[config.mk]
export PLATFORM = ihp-sg13g2
export DESIGN_NAME = mem_access_unit
export DESIGN_NICKNAME = d
export VERILOG_FILES = /design/src/rtl/mem_access_unit.sv
export SDC_FILE = /design/constraint.sdc
export NUM_CORES = 1
export LEC_CHECK = 0
export BUFFER_PORTS_ARGS = -buffer_cell sg13g2_buf_2
export CORE_AREA = 30 30 201 204
export DETAILED_ROUTE_END_ITERATION = 8
export DIE_AREA = 0 0 231 234
export GPL_ROUTABILITY_DRIVEN = 0
export PLACE_DENSITY = 0.82
export REMOVE_ABC_BUFFERS = 1
export SLEW_MARGIN = 0
export SYNTH_ARGS = -nofsm -noshare
export SYNTH_HDL_FRONTEND = slang
export SYNTH_SLANG_ARGS = --single-unit
export TNS_END_PERCENT = 30
[constraint.sdc]
create_clock -name cpu_clk_50M -period 1.6 [get_ports cpu_clk_50M]
set_input_delay 0.08 -clock cpu_clk_50M [delete_from_list [all_inputs] [get_ports cpu_clk_50M]]
set_output_delay 0.08 -clock cpu_clk_50M [all_outputs]
set_load 0.05 [all_outputs]
[src/rtl/mem_access_unit.sv]
// Load/store unit bridging the pipeline to a single-beat data bus.
// Handles lane steering, sign extension, misalignment and bus-timeout exceptions.
module mem_access_unit #(
  parameter int unsigned DATA_W     = 32,
  parameter int unsigned ADDR_W     = 32,
  parameter int unsigned BIG_ENDIAN = 1,
  parameter int unsigned TIMEOUT    = 16
) (
  input  logic                cpu_clk_50M,
  input  logic                cpu_rst,
  input  logic                op_valid,
  input  logic [2:0]          op_type,
  input  logic [ADDR_W-1:0]   op_addr,
  input  logic [31:0]         op_wdata,
  input  logic                flush,
  output logic                stall_o,
  output logic                ld_valid,
  output logic [31:0]         ld_data,
  output logic                exc_valid,
  output logic [4:0]          exc_code,
  output logic [ADDR_W-1:0]   exc_badvaddr,
  output logic                dbus_req,
  output logic                dbus_we,
  output logic [DATA_W/8-1:0] dbus_be,
  output logic [ADDR_W-1:0]   dbus_addr,
  output logic [DATA_W-1:0]   dbus_wdata,
  input  logic                dbus_ack,
  input  logic [DATA_W-1:0]   dbus_rdata
);
  localparam int unsigned NB    = DATA_W / 8;
  localparam int unsigned OFS_W = $clog2(NB);

  typedef enum logic [1:0] {S_IDLE, S_BUSY, S_DONE} state_t;
  state_t r_state, w_next;

  logic [2:0]        r_type;
  logic [ADDR_W-1:0] r_addr;
  logic [DATA_W-1:0] r_rdata;
  logic [7:0]        r_cnt;
  logic              r_cancel, r_exc;
  logic [4:0]        r_exc_code;
  logic              r_dbus_req, r_dbus_we;
  logic [NB-1:0]     r_dbus_be;
  logic [ADDR_W-1:0] r_dbus_addr;
  logic [DATA_W-1:0] r_dbus_wdata;

  logic              w_accept, w_is_load, w_misal, w_ack, w_timeout;
  logic [2:0]        w_size, w_rsize;
  logic [OFS_W-1:0]  w_k, w_rk;
  logic [NB-1:0]     w_be;
  logic [DATA_W-1:0] w_wdata;
  logic [7:0]        w_byte;
  logic [31:0]       w_raw, w_ld;

  function automatic logic [2:0] f_size(input logic [2:0] t);
    case (t)
      3'b000, 3'b001, 3'b101: f_size = 3'd1;
      3'b010, 3'b011, 3'b110: f_size = 3'd2;
      default:                f_size = 3'd4;
    endcase
  endfunction

  // Physical byte slot (data bits [8p+7:8p]) holding bus lane 'lane'.
  function automatic int unsigned f_pos(input int unsigned lane);
    f_pos = (BIG_ENDIAN != 0) ? (NB - 1 - (lane % NB)) : (lane % NB);
  endfunction

  assign w_size    = f_size(op_type);
  assign w_rsize   = f_size(r_type);
  assign w_k       = op_addr[OFS_W-1:0];
  assign w_rk      = r_addr[OFS_W-1:0];
  assign w_is_load = (op_type <= 3'b100);
  assign w_misal   = ((w_size == 3'd2) && op_addr[0]) ||
                     ((w_size == 3'd4) && (op_addr[1:0] != 2'b00));
  assign w_ack     = dbus_ack & r_dbus_req;
  assign w_timeout = (r_cnt == 8'(TIMEOUT - 1));

  always_comb begin
    w_be = '0;
    for (int unsigned i = 0; i < NB; i++)
      if ((i >= 32'(w_k)) && (i < 32'(w_k) + 32'(w_size))) w_be[f_pos(i)] = 1'b1;
  end

  // Aligned lanes make plain replication correct for either byte order.
  always_comb begin
    case (w_size)
      3'd1:    w_wdata = {NB{op_wdata[7:0]}};
      3'd2:    w_wdata = {(NB/2){op_wdata[15:0]}};
      default: w_wdata = {(NB/4){op_wdata}};
    endcase
    if (w_is_load) w_wdata = '0;
  end

  always_comb begin
    w_raw  = '0;
    w_byte = '0;
    for (int unsigned i = 0; i < 4; i++) begin
      if (i < 32'(w_rsize)) begin
        w_byte = r_rdata[8*f_pos(32'(w_rk) + i) +: 8];
        if (BIG_ENDIAN != 0) w_raw = {w_raw[23:0], w_byte};
        else                 w_raw[8*i +: 8] = w_byte;
      end
    end
    case (r_type)
      3'b000:  w_ld = {{24{w_raw[7]}}, w_raw[7:0]};
      3'b001:  w_ld = {24'h0, w_raw[7:0]};
      3'b010:  w_ld = {{16{w_raw[15]}}, w_raw[15:0]};
      3'b011:  w_ld = {16'h0, w_raw[15:0]};
      default: w_ld = w_raw;
    endcase
  end

  always_ff @(posedge cpu_clk_50M) begin
    if (cpu_rst) r_state <= S_IDLE;
    else         r_state <= w_next;
  end

  always_comb begin
    w_next       = r_state;
    w_accept     = 1'b0;
    stall_o      = 1'b0;
    ld_valid     = 1'b0;
    ld_data      = '0;
    exc_valid    = 1'b0;
    exc_code     = '0;
    exc_badvaddr = '0;
    case (r_state)
      S_IDLE: begin
        if (op_valid && !flush) begin
          w_accept = 1'b1;
          stall_o  = 1'b1;
          w_next   = w_misal ? S_DONE : S_BUSY;
        end
      end
      S_BUSY: begin
        stall_o = 1'b1;
        if (w_ack || w_timeout) w_next = S_DONE;
      end
      S_DONE: begin
        w_next = S_IDLE;
        if (!r_cancel && !flush) begin
          if (r_exc) begin
            exc_valid    = 1'b1;
            exc_code     = r_exc_code;
            exc_badvaddr = r_addr;
          end else if (r_type <= 3'b100) begin
            ld_valid = 1'b1;
            ld_data  = w_ld;
          end
        end
      end
      default: w_next = S_IDLE;
    endcase
  end

  always_ff @(posedge cpu_clk_50M) begin
    if (cpu_rst) begin
      r_type       <= '0;
      r_addr       <= '0;
      r_rdata      <= '0;
      r_cnt        <= '0;
      r_cancel     <= 1'b0;
      r_exc        <= 1'b0;
      r_exc_code   <= '0;
      r_dbus_req   <= 1'b0;
      r_dbus_we    <= 1'b0;
      r_dbus_be    <= '0;
      r_dbus_addr  <= '0;
      r_dbus_wdata <= '0;
    end else if (r_state == S_IDLE) begin
      if (w_accept) begin
        r_type     <= op_type;
        r_addr     <= op_addr;
        r_cnt      <= '0;
        r_cancel   <= 1'b0;
        r_exc      <= w_misal;
        r_exc_code <= w_is_load ? 5'h04 : 5'h05;
        if (!w_misal) begin
          r_dbus_req   <= 1'b1;
          r_dbus_we    <= !w_is_load;
          r_dbus_be    <= w_be;
          r_dbus_addr  <= op_addr & ~ADDR_W'(NB - 1);
          r_dbus_wdata <= w_wdata;
        end
      end
    end else if (r_state == S_BUSY) begin
      r_cancel <= r_cancel | flush;
      if (w_ack || w_timeout) begin
        r_dbus_req   <= 1'b0;
        r_dbus_we    <= 1'b0;
        r_dbus_be    <= '0;
        r_dbus_addr  <= '0;
        r_dbus_wdata <= '0;
        if (w_ack) begin
          r_rdata <= dbus_rdata;
        end else begin
          r_exc      <= 1'b1;
          r_exc_code <= 5'h07;
        end
      end else begin
        r_cnt <= r_cnt + 8'd1;
      end
    end
  end

  assign dbus_req   = r_dbus_req;
  assign dbus_we    = r_dbus_we;
  assign dbus_be    = r_dbus_be;
  assign dbus_addr  = r_dbus_addr;
  assign dbus_wdata = r_dbus_wdata;
endmodule

[ihp-sg13g2_excerpts/config.mk]
# Excerpt of ihp-sg13g2/config.mk
# The design's config.mk overrides what is set with ?=.
export DONT_USE_CELLS += \
sg13g2_lgcp_1 \
sg13g2_sighold \
sg13g2_slgcp_1 \
sg13g2_dfrbp_2
export CORE_MARGIN ?= 17.5
export PLACE_DENSITY ?= 0.65
export MIN_ROUTING_LAYER    ?= Metal2
export MAX_ROUTING_LAYER    ?= Metal5
[ihp-sg13g2_excerpts/tech.lef]
# Excerpt of ihp-sg13g2/lef/sg13g2_tech.lef
LAYER Metal1
  TYPE ROUTING ;
  DIRECTION HORIZONTAL ;
  PITCH 0.42 ;
  WIDTH 0.16 ;
END Metal1
LAYER Metal2
  TYPE ROUTING ;
  DIRECTION VERTICAL ;
  PITCH 0.48 ;
  WIDTH 0.20 ;
END Metal2
LAYER Metal3
  TYPE ROUTING ;
  DIRECTION HORIZONTAL ;
  PITCH 0.42 ;
  WIDTH 0.20 ;
END Metal3
LAYER Metal4
  TYPE ROUTING ;
  DIRECTION VERTICAL ;
  PITCH 0.48 ;
  WIDTH 0.20 ;
END Metal4
LAYER Metal5
  TYPE ROUTING ;
  DIRECTION HORIZONTAL ;
  PITCH 0.42 ;
  WIDTH 0.20 ;
END Metal5
# Excerpt of ihp-sg13g2/lef/sg13g2_stdcell.lef
SITE CoreSite
  CLASS CORE ;
  SIZE 0.48 BY 3.78 ;
END CoreSite
[ihp-sg13g2_excerpts/setRC.tcl]
# Excerpt of ihp-sg13g2/setRC.tcl
# kohm/um and pF/um, for estimates until the routed wires are extracted.
set_layer_rc -layer Metal2 -resistance 2.53519E-03 -capacitance 1.69121E-04
set_layer_rc -layer Metal3 -resistance 1.54329E-03 -capacitance 1.82832E-04
set_layer_rc -layer Metal4 -resistance 6.31424E-04 -capacitance 1.66454E-04
set_layer_rc -layer Metal5 -resistance 6.84051E-04 -capacitance 8.57431E-05
set_wire_rc -signal -resistance 2.07259E-03 -capacitance 1.73072E-04
set_wire_rc -clock -resistance 2.48603E-03 -capacitance 1.44812E-04
[ihp-sg13g2_excerpts/cells.lib]
/* Excerpt of the cell library that the flow read, with its values unchanged. It holds, for a
   selection of cell families, the type with the most total area after synthesis of run 1. It also
   covers part of the worst setup path after layout of run 1. Some of that path's arcs have their
   delay table, in full. Where several tables fit an arc's edges, the slowest sets its delay; tables
   that set no delay on this path are left out. The other tables are samples, cut to their first
   index points. Other cells, attributes and tables are omitted. */
/* ihp-sg13g2/lib/sg13g2_stdcell_typ_1p20V_25C.lib */
library (sg13g2_stdcell_typ_1p20V_25C) {
  delay_model : table_lookup;
  capacitive_load_unit (1,pf);
  leakage_power_unit : "1pW";
  time_unit : "1ns";
  voltage_unit : "1V";
  input_threshold_pct_fall : 50;
  input_threshold_pct_rise : 50;
  nom_temperature : 25;
  nom_voltage : 1.2;
  output_threshold_pct_fall : 50;
  output_threshold_pct_rise : 50;
  slew_lower_threshold_pct_fall : 20;
  slew_lower_threshold_pct_rise : 20;
  slew_upper_threshold_pct_fall : 80;
  slew_upper_threshold_pct_rise : 80;
  operating_conditions (sg13g2_stdcell_typ_1p20V_25C) {
    process : 1;
    temperature : 25;
    voltage : 1.2;
  }
  lu_table_template (TIMING_DELAY_7x7ds1) {
    variable_1 : input_net_transition;
    variable_2 : total_output_net_capacitance;
  }
  power_lut_template (passive_POWER_7x1ds1) {
    variable_1 : input_transition_time;
  }
  cell (sg13g2_a21oi_1) {
    area : 9.072;
    cell_leakage_power : 114.477;
    pin (Y) {
      direction : "output";
      function : "!((A1*A2)+B1)";
      max_capacitance : 0.3;
      timing () {
        related_pin : "B1";
        timing_sense : negative_unate;
        timing_type : combinational;
        when : "(A1 * !A2)";
        cell_fall (TIMING_DELAY_7x7ds1) {
          index_1 ("0.0186, 0.0966, 0.174, 0.3294, 0.6408, 1.263, 2.5074");
          index_2 ("0.001, 0.0234, 0.039, 0.0648, 0.108, 0.18, 0.3");
          values ( \
            "0.0222611, 0.0743531, 0.10908, 0.166455, 0.262454, 0.422416, 0.68893", \
            "0.0440485, 0.120523, 0.158282, 0.216673, 0.31273, 0.47274, 0.739557", \
            "0.0556424, 0.155019, 0.199287, 0.263072, 0.361697, 0.521813, 0.78804", \
            "0.0705636, 0.206756, 0.263456, 0.340963, 0.451861, 0.618426, 0.885465", \
            "0.0902977, 0.282609, 0.35997, 0.462048, 0.600134, 0.793414, 1.07854", \
            "0.11463, 0.387467, 0.498386, 0.638619, 0.826027, 1.07259, 1.41312", \
            "0.142128, 0.521548, 0.682962, 0.887897, 1.14802, 1.48885, 1.93339" \
          );
        }
      }
    }
    pin (A1) {
      direction : "input";
      capacitance : 0.00301392;
    }
    pin (A2) {
      direction : "input";
      capacitance : 0.00304949;
    }
    pin (B1) {
      direction : "input";
      capacitance : 0.00287829;
    }
  }
  cell (sg13g2_buf_1) {
    area : 7.2576;
    cell_leakage_power : 110.317;
    pin (X) {
      direction : "output";
      function : "A";
      max_capacitance : 0.3;
    }
    pin (A) {
      direction : "input";
      capacitance : 0.00226339;
    }
  }
  cell (sg13g2_buf_4) {
    area : 14.5152;
    pin (X) {
      direction : "output";
      function : "A";
      max_capacitance : 1.2;
      timing () {
        related_pin : "A";
        timing_sense : positive_unate;
        timing_type : combinational;
        cell_rise (TIMING_DELAY_7x7ds1) {
          index_1 ("0.0186, 0.0966, 0.174, 0.3294, 0.6408, 1.263, 2.5074");
          index_2 ("0.001, 0.0936, 0.156, 0.2592, 0.432, 0.72, 1.2");
          values ( \
            "0.0708627, 0.146472, 0.190494, 0.262318, 0.382614, 0.582578, 0.915767", \
            "0.112562, 0.189354, 0.233147, 0.305124, 0.425221, 0.625319, 0.958699", \
            "0.142069, 0.221334, 0.264958, 0.336668, 0.456993, 0.657009, 0.989728", \
            "0.186016, 0.270647, 0.313167, 0.384914, 0.504516, 0.704125, 1.03711", \
            "0.250398, 0.343617, 0.387176, 0.458528, 0.576566, 0.774763, 1.10751", \
            "0.343592, 0.452729, 0.497676, 0.567669, 0.685707, 0.882699, 1.21466", \
            "0.476174, 0.609273, 0.659483, 0.731131, 0.84833, 1.04444, 1.3752" \
          );
        }
      }
    }
    pin (A) {
      direction : "input";
      capacitance : 0.00370215;
    }
  }
  cell (sg13g2_dfrbpq_1) {
    area : 48.9888;
    cell_leakage_power : 510.516;
    pin (Q) {
      direction : "output";
      function : "IQ";
      max_capacitance : 0.3;
    }
    pin (CLK) {
      direction : "input";
      capacitance : 0.00276968;
      internal_power () {
        rise_power (passive_POWER_7x1ds1) {
          index_1 ("0.0186, 0.0966");
          values ( \
            "0.0110468, 0.0106605" \
          );
        }
      }
    }
    pin (D) {
      direction : "input";
      capacitance : 0.00141962;
    }
    pin (RESET_B) {
      direction : "input";
      capacitance : 0.00508666;
    }
    ff (IQ,IQN) {
      clear : "RESET_B'";
      clocked_on : "CLK";
      next_state : "D";
    }
  }
  cell (sg13g2_mux2_1) {
    area : 18.144;
    cell_leakage_power : 246.339;
    pin (X) {
      direction : "output";
      function : "(!S*A0)+(S*A1)";
      max_capacitance : 0.3;
    }
    pin (A0) {
      direction : "input";
      capacitance : 0.00278055;
    }
    pin (A1) {
      direction : "input";
      capacitance : 0.00288461;
    }
    pin (S) {
      direction : "input";
      capacitance : 0.00505031;
    }
  }
  cell (sg13g2_nand2_1) {
    area : 7.2576;
    cell_leakage_power : 81.2456;
    pin (Y) {
      direction : "output";
      function : "!(A*B)";
      max_capacitance : 0.3;
    }
    pin (A) {
      direction : "input";
      capacitance : 0.00288593;
    }
    pin (B) {
      direction : "input";
      capacitance : 0.00297812;
    }
  }
  cell (sg13g2_o21ai_1) {
    area : 9.072;
    pin (Y) {
      direction : "output";
      function : "!((A1+A2)*B1)";
      max_capacitance : 0.3;
      timing () {
        related_pin : "A1";
        timing_sense : negative_unate;
        timing_type : combinational;
        cell_rise (TIMING_DELAY_7x7ds1) {
          index_1 ("0.0186, 0.0966, 0.174, 0.3294, 0.6408, 1.263, 2.5074");
          index_2 ("0.001, 0.0234, 0.039, 0.0648, 0.108, 0.18, 0.3");
          values ( \
            "0.0668415, 0.223627, 0.330984, 0.508018, 0.804765, 1.29807, 2.12143", \
            "0.0953483, 0.256032, 0.363672, 0.540956, 0.837477, 1.33134, 2.15476", \
            "0.113884, 0.283765, 0.391799, 0.569293, 0.86581, 1.36012, 2.18272", \
            "0.14018, 0.334521, 0.447091, 0.626565, 0.923634, 1.41808, 2.24234", \
            "0.177062, 0.419033, 0.545726, 0.737104, 1.04045, 1.5361, 2.35958", \
            "0.230108, 0.545586, 0.69841, 0.92049, 1.25197, 1.76604, 2.59242", \
            "0.311662, 0.729801, 0.929623, 1.20332, 1.59581, 2.17108, 3.04503" \
          );
        }
      }
    }
    pin (A1) {
      direction : "input";
      capacitance : 0.00337155;
    }
    pin (A2) {
      direction : "input";
      capacitance : 0.0033406;
    }
    pin (B1) {
      direction : "input";
      capacitance : 0.00320963;
    }
  }
}
# --- Yosys cells after proc, flatten, opt, wreduce, memory -nomap -nowiden ---
# Index checks and enable logic that the tools add are counted.
totals:
  reg_bits: 154
  out_inout_bits: 142
  wordCells: 169
op_classes:
  add_sub_neg: 9
  magnitude_cmp: 13
  n_eq_ne: 22
  shift: 4
  n_mux: 76
  bitwise_logic: 3
  reduce_logical: 29
ops:
  columns: ["operator", "count"]
  rows:
  - ["$mux 32", 19]
  - ["$shiftx 32x33->8", 4]
  - ["$pmux 32 s4", 1]
  - ["$lt 1x32->1 const A", 2]
  - ["$pmux 32 s2", 1]
  - ["$mux 5", 8]
  - ["$mux 8", 5]
  - ["$lt 2x32->1 const A", 1]
  - ["$mux 1", 30]
  - ["$mux 4", 5]
  - ["$eq 3x2->1 const B", 5]
  - ["$eq 3x3->1 const B", 5]
  - ["$pmux 3 s2", 2]
  - ["$reduce_and 4->1", 3]
  - ["$reduce_or 3->1", 4]
  - ["$sub 2x2->3 const A", 4]
  - ["$eq 3x1->1 const B", 3]
  - ["$add 8x1->8 const B", 1]
  - ["$eq 8x4->1 const B", 1]
  - ["$ne 2x2->1 const B", 4]
  - ["$logic_and 1x1->1", 7]
  - ["$le 3x3->1 const B", 2]
  - ["$logic_not 3->1", 2]
  - ["$lt 1x3->1 const A", 2]
  - ["22 further kinds", 35]

# --- Depth between registers and ports, before layout ---
# Gate-level depths: netlist of run 1.
logic_depth:
  word_depth: 13
  ltp_mapped: 9
  depth_no_buf: 6

# --- Worst setup path after synthesis of run 1 ---
# OpenSTA, ideal clock, no wires.
synth_path:
  path_type: "register -> output"
  from: "register r_state[1]"
  to: "output port ld_data[5]"
  arrival_time_ns: 1.393
  required_ns: 1.520
  path_slack_ns: 0.127
  stages_incl_launch_ff: 8
  path_cell_list: "dfrbpq_1 -> buf_2 -> nand2b_1 -> nor4_1 -> o21ai_1 -> buf_1 -> buf_1 -> nor3_1"
synth_between:
  elab_chain_len: 2
synth_lines:
  columns: ["element", "line_no", "text"]
  rows:
  - ["start, declared", "34", "state_t r_state, w_next;"]
  - ["start signal, assigned", "115", "else r_state <= w_next;"]
  - ["$eq 2x2->1", "127", "case (r_state)"]
  - ["$mux 32", "127", null]
  - ["end, declared", "18", "output logic [31:0] ld_data,"]
# Every way passes these cells.

# --- Worst setup path after layout of run 1 ---
layout_path:
  from: "register r_addr[1]"
  to: "output port ld_data[13]"
layout_between:
  elab_chain_len: 11
  word_cells_on_any_way: 20
  cone_classes: "add/sub (7); shift (4); mux (9)"
layout_lines:
  columns: ["element", "line_no", "text"]
  rows:
  - ["start, declared", "37", "logic [ADDR_W-1:0] r_addr;"]
  - ["start signal, assigned", "173", "r_addr <= op_addr;"]
  - ["$add 2x1->2 or $sub 2x2->3 (tied branches)", "99, 65", null]
  - ["$sub 2x2->3 or $shiftx 32x33->8 (tied branches)", "65, 99", null]
  - ["$shiftx 32x33->8 or $mux 8 (tied branches)", "99, 98", null]
  - ["$mux 32 (2 in a row)", "98", "if (i < 32'(w_rsize)) begin"]
  - ["$mux 32 (*)", "98", null]
  - ["$pmux 32 s4 (*)", "104", "case (r_type)"]
  - ["$mux 32 (*)", "146", "end else if (r_type <= 3'b100) begin"]
  - ["$mux 32 (*)", "142", "if (r_exc) begin"]
  - ["$mux 32 (*)", "141", "if (!r_cancel && !flush) begin"]
  - ["$mux 32 (*)", "127", null]
# Mark *: on every way between the ends. The rest lies on a longest branch, timed or not.

# --- The excerpt's cells in the synthesized netlist of run 1 ---
synth_cells_by_type:
  columns: ["cell_type", "count", "area_um2"]
  rows:
  - ["dfrbpq_1", 150, 7348.3]
  - ["nand2_1", 219, 1589.4]
  - ["a21oi_1", 167, 1515.0]
  - ["mux2_1", 66, 1197.5]
  - ["buf_1", 89, 645.9]
  - ["o21ai_1", 49, 444.5]
  - ["buf_4", 5, 72.6]
  - ["types not in the excerpt (25)", 299, 2970.2]
  - ["total", 1044, 15783.5]

# --- Slew, load and delay along the final worst setup path of run 1 ---
# Loads are pin plus wire capacitance. Wire resistance can move a delay away from a plain table lookup.
layout_launch:
  path_type: "register -> output"
  launch_clock_arrival_ns: 0.3622
layout_arcs:
  columns: ["cell_type", "arc", "edges", "wire_delay_in_ns", "input_slew_ns", "output_load_pF", "cell_delay_ns"]
  rows:
  - ["dfrbpq_2", "CLK to Q", "rise to fall", 0.0000, 0.0238, 0.0438, 0.2272]
  - ["buf_8", "A to X", "fall to fall", 0.0006, 0.0798, 0.0439, 0.1072]
  - ["buf_1", "A to X", "fall to fall", 0.0008, 0.0326, 0.0153, 0.0939]
  - ["nor2b_1", "A to Y", "fall to rise", 0.0001, 0.0557, 0.0072, 0.0848]
  - ["a21oi_1", "B1 to Y", "rise to fall", 0.0001, 0.0809, 0.0148, 0.0838]
  - ["a21oi_1", "A2 to Y", "fall to rise", 0.0002, 0.1064, 0.0074, 0.1249]
  - ["a21oi_1", "A2 to Y", "rise to fall", 0.0001, 0.0910, 0.0105, 0.1137]
  - ["o21ai_1", "A1 to Y", "fall to rise", 0.0002, 0.1016, 0.0157, 0.2023]
  - ["buf_4", "A to X", "rise to rise", 0.0004, 0.1958, 0.0568, 0.1956]
layout_capture:
  arrival_time_ns: 1.5993
  required_ns: 1.5200
  path_slack_ns: -0.0793

==> summary.txt, run 1 <==
Global routing
  • Initial antenna violation count: 0
  • Total congestion overflow: 0
  • Vias in the first global route: 9426
  • Global Route Usage Sum: 11.2%
  • First-pass GRT wire length: 69400 µm
  • Largest net degree at the start of global routing: 17

Die
  • Tap cells: 0
  • Die extent in x: 231 µm
  • Die Area: 54100 µm²
  • Starting Density: 54.5%
  • IO Pins: 246
  • Row count: 45
  • Core Footprint: 29000 µm²
  • Chip height: 234 µm

Clock tree
  • H-tree levels: 5
  • Worst skew pair latency: 0.37 ns
  • CTS Buf Count: 49
  • Clock slew at reported path FFs: 0.02 ns
  • CTS tree: built
  • CTS sink count: 150
  • Root buffer cell: buf_8
  • Bufs on Longest Clock Path: 3

Timing
  • Measured slew at the worst slew-check pin: 0.367 ns
  • Setup Viol. Count Final: 22
  • Tcrit/Tclk final: 105%
  • Final worst-path setup slack: -0.0793 ns
  • Max-fanout violation count: 1
  • Pins Over Slew Limit: 0
  • Fin crit period: 1.68 ns
  • Slew margin rel.: 85.4%
  • Final Skew: 0.00629 ns
  • Unrepaired setup endpoints after global routing: yes
  • Worst hold slack: 0.0298 ns
  • Fin. Hold Viols: 0
  • Max Clock Freq: 0.595 GHz

Run
  • # Max-Cap Violations: 0

Yosys
  • Mapped cell area: 15800 µm²
  • Seq cells post-synth: 150
  • Seq/Total Area, Yosys: 46.6%
  • YS warnings: 1
  • Syn_area_per_cell: 15.1 µm²
  • Synth cell types: 32
  • Post-Syn Instances: 1044

Finish
  • Fillers: 978
  • Ant diodes: 0
  • Area Growth Syn to Fin: 48.5%
  • Final nets: 1732
  • Ratio of cells with drive above 1 in the final layout: 23.7%
  • Register area: 7360 µm²
  • Cell Count, Final, Fillers Out: 1636
  • Post-route cell area: 23400 µm²
  • Multi-input combinational cell area: 7670 µm²

Detailed routing
  • Per-cell routed wire length: 31.2 µm
  • Vias per cell: 6.22
  • Routed Antenna Nets: 0
  • DR vias: 10200
  • Drt total wl: 51000 µm
  • Pre-antenna DRT Iters: 4
  • Initial DRC count: 881
  • Post-route DRC: 0

Power and ir drop
  • Internal: 8790 µW
  • Comb power frac: 11.3%
  • Sequential share of power: 49.2%
  • Clk pwr share: 39.5%
  • Cell Pwr Density: 467 nW/µm²
  • Leakage: 0.586 µW
  • Total power: 10900 µW
  • Sw frac: 19.7%
  • Peak VDD IR: 8560 µV
  • Net switching power: 2150 µW

Setup path
  • Crit-path leading delay family: compound AO/OA/AOI/OAI gates
  • Worst stage delay on the critical path: 0.23 ns
  • Critical Path Fanout Max: 8
  • Cell mode on critical path: a21oi_1
  • Crit path max-delay cell type: dfrbpq_2
  • Required @ worst endpoint: 1.52 ns
  • CP Capture Type: primary output
  • Crit path buffers/inverters: 3
  • Cell Chain, Critical Path: buf_8 -> buf_1 -> nor2b_1 -> a21oi_1 -> a21oi_1 -> a21oi_1 -> o21ai_1 -> buf_4
  • Arrival @ worst endpoint: 1.60 ns
  • Startpoint types: flop
  • R2R Setup Slk: 0.07 ns
  • Worst setup path class: flop to primary output

Min path
  • HP Class: primary input to flop

Placed design
  • I/O Buffers: 241
  • DP HPWL: 34200 µm
  • Number of cells after detailed placement: 1472
  • Area after DPL: 19400 µm²

Status
  • Outcome: finished with violations
  • Failing checks: max-fanout violations, negative setup slack
[layout by cell type, fill, tap and decap left out, types with 51 or more instances in the layout]
cell,count
nand2_1,217
buf_2,205
mux2_1,65
dlygate4sd3_1,78
dfrbpq_1,145
buf_1,120
nand3_1,51
buf_8,74
tiehi,150
a21oi_1,147
[per-stage QoR]
stage / setup TNS, ns / utilization, % / setup WS [ns]
after floorplan: -138.15 / - / -1.94
after global placement: 0 / 66.8 / 0.147
after detailed placement: 0 / 66.8 / 0.0913
after CTS: -0.113 / 77.9 / -0.0311
after global routing: -3.33 / 80.9 / -0.210
final: -0.507 / 80.9 / -0.0793
[area by class of cell]
type	instances	share of cell area (%)
clock inverters	10	0.232
inverters	20	0.472
flip-flops and latches	150	31.4
repair buffers	487	24.0
tie cells	154	4.77
multi-input cells	766	32.7
clock buffers	49	6.42
[timing repair]
item	CTS	global route
setup endpoints to repair	67	94
pin swaps	1	16
setup buffers	5	23
hold endpoints to repair	108	0
gates cloned	0	0
gates resized for setup	73	109
hold buffers	78	0
[kinds of logic after synthesis]
| kind of cell | count (synthesis) | share of synthesized area, % |
|---|---|---|
| other | 2 | 0.0920 |
| AOI/OAI and AO/OA | 242 | 14.5 |
| buffers and inverters | 126 | 6.13 |
| xor gates and xnor gates | 6 | 0.552 |
| DFF | 150 | 46.6 |
| muxes | 66 | 7.59 |
| and+or+nand+nor | 452 | 24.6 |
[worst paths after layout]
| path | startpoint | endpoint | depth (start not counted) |
|---|---|---|---|
| hold / removal | op_wdata[14] | dbus_wdata[14] | 3 |
| setup reg to reg | r_state[1] | dbus_wdata[24] | 8 |
| setup / recovery | r_addr[1] | ld_data[13] | 8 |
| hold reg to reg | dbus_wdata[7] | dbus_wdata[7] | 2 |
[routing by layer]
layer   GRT usage (%)  up-vias  wire length [µm]
Metal5              0        -                81
Metal4          0.645       15              5290
Metal3           16.9      720             20600
Metal2           28.5     4738             25000
Metal1              -     4699                 -
[Yosys cell counts (all sizes together)]
master | number | area, µm²
nand3b | 9 | 114
a21o | 24 | 305
o21ai | 49 | 445
nor2b | 11 | 99.8
and2 | 45 | 408
xnor2 | 4 | 58.1
or3 | 2 | 25.4
dfrbpq | 150 | 7350
nand4 | 14 | 152
buf | 106 | 856
nor2 | 41 | 298
tielo | 1 | 7.26
and4 | 25 | 363
or2 | 1 | 9.07
inv | 20 | 111
nand2 | 219 | 1590
nand3 | 51 | 463
tiehi | 1 | 7.26
mux2 | 66 | 1200
nor3 | 11 | 99.8
xor2 | 2 | 29.0
nor4 | 5 | 65.3
a221oi | 2 | 29.0
and3 | 4 | 50.8
or4 | 2 | 29.0
a21oi | 167 | 1520
nand2b | 12 | 109
[power by group through the flow]
| stage | clock network, µW | logic (µW) | registers, µW |
|---|---|---|---|
| floorplan | 0 | 420 | 5550 |
| global placement | 0 | 995 | 5410 |
| detailed placement | 0 | 1020 | 5410 |
| CTS | 4330 | 1150 | 5370 |
| global route | 4520 | 1330 | 5390 |
| finish | 4320 | 1240 | 5380 |
[flip-flops by register name, indices dropped and copies added (netlist names), 2 cells and up]
| register | count |
|---|---|
| r_rdata | 32 |
| dbus_wdata | 32 |
| dbus_addr | 30 |
| r_type | 3 |
| r_addr | 32 |
| r_exc_code | 3 |
| r_cnt | 8 |
| r_state | 2 |
| dbus_be | 4 |
[worst reg2reg max path: cells and delay by family (launching register included)]
family                 cells  stage delay (ns)
AO/OA/AOI/OAI              2             0.29
flip-flops                 1             0.19
buffers and inverters      4             0.52
AND/OR/NAND/NOR            2             0.42
No activity file was read; power rests on OpenSTA's default activity.
==> inputs of run 2 (changes only) <==
--- a/config.mk
+++ b/config.mk
@@ -10,7 +10,7 @@
 export DETAILED_ROUTE_END_ITERATION = 8
 export DIE_AREA = 0 0 231 234
 export GPL_ROUTABILITY_DRIVEN = 0
-export PLACE_DENSITY = 0.82
+export PLACE_DENSITY = 0.89
 export REMOVE_ABC_BUFFERS = 1
 export SLEW_MARGIN = 0
 export SYNTH_ARGS = -nofsm -noshare
==> run 2 against run 1 <==
Against the previous run:
- the flow still finishes with violations (max-fanout violations, negative setup slack)
- power grew 0.83%
- sequential share of layout area is 0.15 points higher
- final cell count grew 1.6%
- register-to-register slack worse by 0.02 ns
==> summary.txt, run 2 (synthesis results as in run 1) <==
Setup path
  • RR Endpoint: dbus_wdata[20] (was dbus_wdata[24])
  • R2R Path Start: r_state[0] (was r_state[1])
  • Worst setup path class: flop to primary output (unchanged)
  • Required @ worst endpoint: 1.52 ns (about the same)
  • CP Capture Type: primary output (unchanged)
  • Startpoint types: flop (unchanged)
  • R2R Setup Slk: 0.05 ns (was 0.07 ns)
  • Arrival @ worst endpoint: 1.61 ns (was 1.60 ns)
  • Critical Path Fanout Max: 8 (unchanged)
  • CP startpoint: r_addr[1] (unchanged)
  • R2R cell count: 9 (was 8)

Power and ir drop
  • Cell Pwr Density: 473 nW/µm² (was 467 nW/µm²)
  • Net switching power: 2250 µW (was 2150 µW)
  • Total power: 11000 µW (was 10900 µW)
  • Leakage: 0.576 µW (was 0.586 µW)
  • Peak VDD IR: 32800 µV (was 8560 µV)
  • Sequential share of power: 48.7% (was 49.2%)
  • Internal: 8780 µW (was 8790 µW)
  • Clk pwr share: 39.7% (was 39.5%)
  • Comb power frac: 11.6% (was 11.3%)
  • Sw frac: 20.4% (was 19.7%)

Run
  • # Max-Cap Violations: 0 (unchanged)

Detailed routing
  • Drt total wl: 55200 µm (was 51000 µm)
  • DR vias: 10600 (was 10200)
  • Routed Antenna Nets: 0 (unchanged)
  • Per-cell routed wire length: 33.2 µm (was 31.2 µm)
  • Vias per cell: 6.39 (was 6.22)
  • Post-route DRC: 0 (unchanged)
  • Pre-antenna DRT Iters: 4 (unchanged)
  • Initial DRC count: 1166 (was 881)

Placed design
  • I/O Buffers: 241 (unchanged)
  • Area after DPL: 19400 µm² (about the same)
  • Number of cells after detailed placement: 1481 (was 1472)
  • DP HPWL: 35000 µm (was 34200 µm)

Status
  • Failing checks: max-fanout violations, negative setup slack (unchanged)
  • Outcome: finished with violations (unchanged)

Clock tree
  • Worst skew pair latency: 0.37 ns (about the same)
  • CTS sink count: 150 (unchanged)
  • CTS Buf Count: 49 (unchanged)
  • Clock slew at reported path FFs: 0.03 ns (was 0.02 ns)
  • Bufs on Longest Clock Path: 3 (unchanged)
  • CTS tree: built (unchanged)
  • Root buffer cell: buf_8 (unchanged)
  • H-tree levels: 5 (unchanged)

Die
  • Row count: 45 (unchanged)
  • Die extent in x: 231 µm (unchanged)
  • Starting Density: 54.5% (unchanged)
  • Chip height: 234 µm (unchanged)
  • Core Footprint: 29000 µm² (unchanged)
  • Tap cells: 0 (unchanged)
  • IO Pins: 246 (unchanged)
  • Die Area: 54100 µm² (unchanged)

Timing
  • Pins Over Slew Limit: 0 (unchanged)
  • Worst hold slack: 0.0305 ns (was 0.0298 ns)
  • Final worst-path setup slack: -0.0911 ns (was -0.0793 ns)
  • Max Clock Freq: 0.591 GHz (was 0.595 GHz)
  • Setup Viol. Count Final: 15 (was 22)
  • Max-fanout violation count: 1 (unchanged)
  • Fin. Hold Viols: 0 (unchanged)
  • Tcrit/Tclk final: 106% (was 105%)
  • Slew margin rel.: 79.8% (was 85.4%)
  • Measured slew at the worst slew-check pin: 0.506 ns (was 0.367 ns)
  • Fin crit period: 1.69 ns (was 1.68 ns)
  • Final Skew: 0.00770 ns (was 0.00629 ns)
  • Unrepaired setup endpoints after global routing: yes (unchanged)

Min path
  • Hold EP: dbus_wdata[9] (was dbus_wdata[14])
  • Cell depth of the worst hold path: 3 (unchanged)
  • Hold path start: op_wdata[9] (was op_wdata[14])
  • HP Class: primary input to flop (unchanged)

Global routing
  • Total congestion overflow: 0 (unchanged)
  • Largest net degree at the start of global routing: 17 (unchanged)
  • Vias in the first global route: 9855 (was 9426)
  • Global Route Usage Sum: 12.6% (was 11.2%)
  • Initial antenna violation count: 0 (unchanged)
  • First-pass GRT wire length: 76900 µm (was 69400 µm)

Finish
  • Ratio of cells with drive above 1 in the final layout: 22.4% (was 23.7%)
  • Area Growth Syn to Fin: 47.8% (was 48.5%)
  • Post-route cell area: 23300 µm² (was 23400 µm²)
  • Final nets: 1758 (was 1732)
  • Ant diodes: 0 (unchanged)
  • Most frequent cells in the layout: buf_2 (231), nand2_1 (215), a21oi_1 (161), tiehi (150), dfrbpq_1 (146) (was nand2_1 (217), buf_2 (205), tiehi (150), a21oi_1 (147), dfrbpq_1 (145))
  • Most common cell after layout, fill and taps aside: buf_2 (was nand2_1)
  • Cell Count, Final, Fillers Out: 1662 (was 1636)
-- run 2: cell count changes in the layout (fill, tap and decap cells not counted), sizes merged --
cell / previous run / this run
buf: 458 / 475
dlygate4sd3: 78 / 87
-- run 2: power by group through the flow --
| stage | Combinational [µW] | Sequential [µW] | Clock, µW |
|---|---|---|---|
| global placement | 985 | 5400 | 0 |
| detailed placement | 1010 | 5410 | 0 |
| floorplan | 420 | 5550 | 0 |
| finish | 1280 | 5380 | 4380 |
| CTS | 1170 | 5370 | 4320 |
| global route | 1350 | 5390 | 4570 |
-- run 2: area by class of cell --
cell class	count	area, µm²
clock buffer	49	1500
clock inverter	10	54.4
inverter	20	111
multi-input combinational	766	7560
fill	1040	5660
sequential	150	7360
tie	154	1120
timing repair buffer	513	5620
-- run 2: per-stage QoR --
step	setup WS [ns]	utilization, %	TNS (ns)
floorplan	-1.94	-	-138.15
global placement	0.117	66.9	0
finish	-0.0911	80.5	-0.281
global route	-0.214	80.5	-2.92
detailed placement	0.0606	66.9	0
CTS	-0.0212	78.5	-0.0489
-- run 2: worst max-delay path by stage --
stage	to	slack [ns]	cells after the start
2_1_floorplan	dbus_wdata[10]	-1.94	6
3_3_place_gp	ld_data[22]	0.12	7
3_5_place_dp	ld_data[22]	0.06	7
4_1_cts	ld_data[25]	-0.02	7
5_1_grt	ld_data[2]	-0.21	8
6_report	ld_data[2]	-0.09	8
-- run 2: layer usage --
layer	up-vias	track usage (%)	routed length, µm
Metal3	822	17.0	20900
Metal4	15	2.89	6830
Metal2	5030	32.7	27300
Metal1	4752	-	-
Metal5	-	0	180
-- run 2: critical path: stages, from the launching register on --
cell	delay (ns)
dfrbpq_2	0.21
buf_8	0.11
buf_2	0.11
mux2_1	0.16
mux2_1	0.13
mux2_1	0.11
nor2_1	0.05
nor3_1	0.17
buf_4	0.19
-- run 2: what timing repair did --
item,in CTS,in global routing
setup buffers,18,19
pin swaps,2,10
gates cloned,0,0
setup endpoints to repair,66,96
hold buffers,85,2
resized for setup,57,70
hold endpoints to repair,117,2
==> inputs of run 3 (changes only) <==
--- a/config.mk
+++ b/config.mk
@@ -12,6 +12,7 @@
 export GPL_ROUTABILITY_DRIVEN = 0
 export PLACE_DENSITY = 0.89
 export REMOVE_ABC_BUFFERS = 1
+export SETUP_SLACK_MARGIN = 0.05
 export SLEW_MARGIN = 0
 export SYNTH_ARGS = -nofsm -noshare
 export SYNTH_HDL_FRONTEND = slang
==> run 3 against run 2 <==
Against the previous run:
- sequential cell count unchanged
- power rose by 0.37%
- the run still ends with max-fanout violations, negative setup slack unresolved
- via count rose by 1.8%
- utilization up 1.7 points
- register-to-register slack better by 0.05 ns
- largest cell class unchanged
- design area up 2.1%
- worst hold slack got worse by 0.0068 ns
==> summary.txt, run 3 (synthesis results as in run 1) <==
Placed design
  • DP HPWL: 35000 µm (unchanged)
  • I/O Buffers: 241 (unchanged)
  • Worst slack, placed: 0.0606 ns (unchanged)

Detailed routing
  • Vias per cell: 6.53 (was 6.39)
  • Initial DRC count: 1183 (was 1166)
  • Routed Antenna Nets: 0 (unchanged)
  • Drt total wl: 56900 µm (was 55200 µm)
  • DR vias: 10800 (was 10600)
  • Post-route DRC: 0 (unchanged)
  • Pre-antenna DRT Iters: 5 (was 4)
  • Per-cell routed wire length: 34.4 µm (was 33.2 µm)

Clock tree
  • H-tree levels: 5 (unchanged)
  • Bufs on Longest Clock Path: 3 (unchanged)
  • CTS sink count: 150 (unchanged)
  • CTS Buf Count: 49 (unchanged)
  • Clock slew at reported path FFs: 0.03 ns (about the same)
  • Worst skew pair latency: 0.37 ns (about the same)
  • CTS tree: built (unchanged)
  • Root buffer cell: buf_8 (unchanged)

Setup path
  • Crit path buffers/inverters: 4 (was 3)
  • CP Capture Type: primary output (unchanged)
  • Cell Chain, Critical Path: buf_2 -> buf_1 -> buf_1 -> nand2_1 -> o21ai_1 -> nor2_1 -> nor3_2 -> buf_8 (was buf_8 -> buf_2 -> mux2_1 -> mux2_1 -> mux2_1 -> nor2_1 -> nor3_1 -> buf_4)
  • Crit-path leading delay family: buffers and inverters (unchanged)
  • Cell mode on critical path: buf_1 (was mux2_1)
  • Required @ worst endpoint: 1.52 ns (about the same)
  • Worst setup path class: flop to primary output (unchanged)
  • Startpoint types: flop (unchanged)
  • Worst stage delay on the critical path: 0.20 ns (was 0.21 ns)
  • Critical Path Fanout Max: 8 (unchanged)
  • Crit path max-delay cell type: buf_1 (was dfrbpq_2)
  • Arrival @ worst endpoint: 1.56 ns (was 1.61 ns)

Min path
  • HP Class: primary input to flop (unchanged)

Finish
  • Ant diodes: 0 (unchanged)
  • Most common cell after layout, fill and taps aside: buf_2 (unchanged)
  • Most frequent cells in the layout: buf_2 (220), nand2_1 (213), tiehi (150), dfrbpq_1 (146), a21oi_1 (145) (was buf_2 (231), nand2_1 (215), a21oi_1 (161), tiehi (150), dfrbpq_1 (146))
  • Final nets: 1753 (was 1758)
  • Fillers: 940 (was 1040)
  • Multi-input combinational cell area: 7700 µm² (was 7560 µm²)
  • Register area: 7360 µm² (unchanged)
  • Area Growth Syn to Fin: 50.9% (was 47.8%)
  • Ratio of cells with drive above 1 in the final layout: 24.4% (was 22.4%)

Die
  • Tap cells: 0 (unchanged)
  • Chip height: 234 µm (unchanged)
  • Die Area: 54100 µm² (unchanged)
  • Die extent in x: 231 µm (unchanged)
  • IO Pins: 246 (unchanged)
  • Row count: 45 (unchanged)
  • Core Footprint: 29000 µm² (unchanged)
  • Starting Density: 54.5% (unchanged)

Run
  • # Max-Cap Violations: 0 (unchanged)

Timing
  • Pins Over Slew Limit: 0 (unchanged)
  • Final worst-path setup slack: -0.0402 ns (was -0.0911 ns)
  • Tcrit/Tclk final: 103% (was 106%)
  • Unrepaired setup endpoints after global routing: yes (unchanged)
  • Slew margin rel.: 88.4% (was 79.8%)
  • Max-fanout violation count: 1 (unchanged)
  • Setup Viol. Count Final: 8 (was 15)
  • Final Skew: 0.00771 ns (was 0.00770 ns)
  • Measured slew at the worst slew-check pin: 0.291 ns (was 0.506 ns)
  • Max Clock Freq: 0.610 GHz (was 0.591 GHz)
  • Worst hold slack: 0.0237 ns (was 0.0305 ns)
  • Fin. Hold Viols: 0 (unchanged)
  • Fin crit period: 1.64 ns (was 1.69 ns)

Status
  • Failing checks: max-fanout violations, negative setup slack (unchanged)
  • Outcome: finished with violations (unchanged)

Power and ir drop
  • Cell Pwr Density: 465 nW/µm² (was 473 nW/µm²)
  • Total power: 11100 µW (was 11000 µW)
  • Leakage: 0.575 µW (was 0.576 µW)
  • Peak VDD IR: 19200 µV (was 32800 µV)

Global routing
  • Global Route Usage Sum: 13.0% (was 12.6%)
  • Largest net degree at the start of global routing: 17 (unchanged)
  • Total congestion overflow: 0 (unchanged)
  • Initial antenna violation count: 0 (unchanged)
  • Vias in the first global route: 10000 (was 9855)
  • First-pass GRT wire length: 79200 µm (was 76900 µm)
-- run 3: metal layers --
| layer | global-route usage, % | vias to the layer above | wire length [µm] |
|---|---|---|---|
| Metal1 | - | 4744 | - |
| Metal2 | 34.6 | 5096 | 27500 |
| Metal3 | 17.0 | 954 | 21300 |
| Metal4 | 2.84 | 20 | 8140 |
| Metal5 | 0 | - | 69 |
-- run 3: layout make-up --
class / count / area share, %
clock inverters: 10 / 0.229
repair buffers: 508 / 25.1
clock buffers: 49 / 6.32
inverters: 20 / 0.465
tie cells: 154 / 4.69
multi-input cells: 766 / 32.3
flip-flops and latches: 150 / 30.9
-- run 3: worst min-delay path: stages --
cell and delay, ns:
buf_2 0.06, mux2_1 0.10, a21o_1 0.09
-- run 3: power breakdown --
part / switching [µW] / internal, µW / total (µW)
clock network: 1410 / 2980 / 4400
registers: 75.6 / 5300 / 5380
logic: 787 / 511 / 1300
-- run 3: final timing paths --
kind	slack, ns	end	start	cells after the start
setup / recovery	-0.04	ld_data[6]	r_addr[0]	8
hold / removal	0.02	dbus_wdata[12]	op_wdata[12]	3
setup reg to reg	0.10	dbus_wdata[30]	r_state[1]	9
hold reg to reg	0.29	dbus_we	dbus_we	2
-- run 3: repair_timing --
action / in CTS / in global routing
hold endpoints to repair: 117 / 2
endpoints found under the setup margin: 77 / 103
gates resized for setup: 130 / 73
hold buffers: 85 / 2
pin swaps: 7 / 10
setup buffers: 22 / 9
-- run 3: stage by stage --
stage	TNS, ns	cells	area, µm²	utilization, %
finish	-0.147	1657	23800	82.1
global route	-2.14	1657	23800	82.1
CTS	-0.0142	1647	23300	80.3
detailed placement	0	1481	19400	66.9
global placement	0	1481	19400	66.9
floorplan	-138.15	1090	16000	-
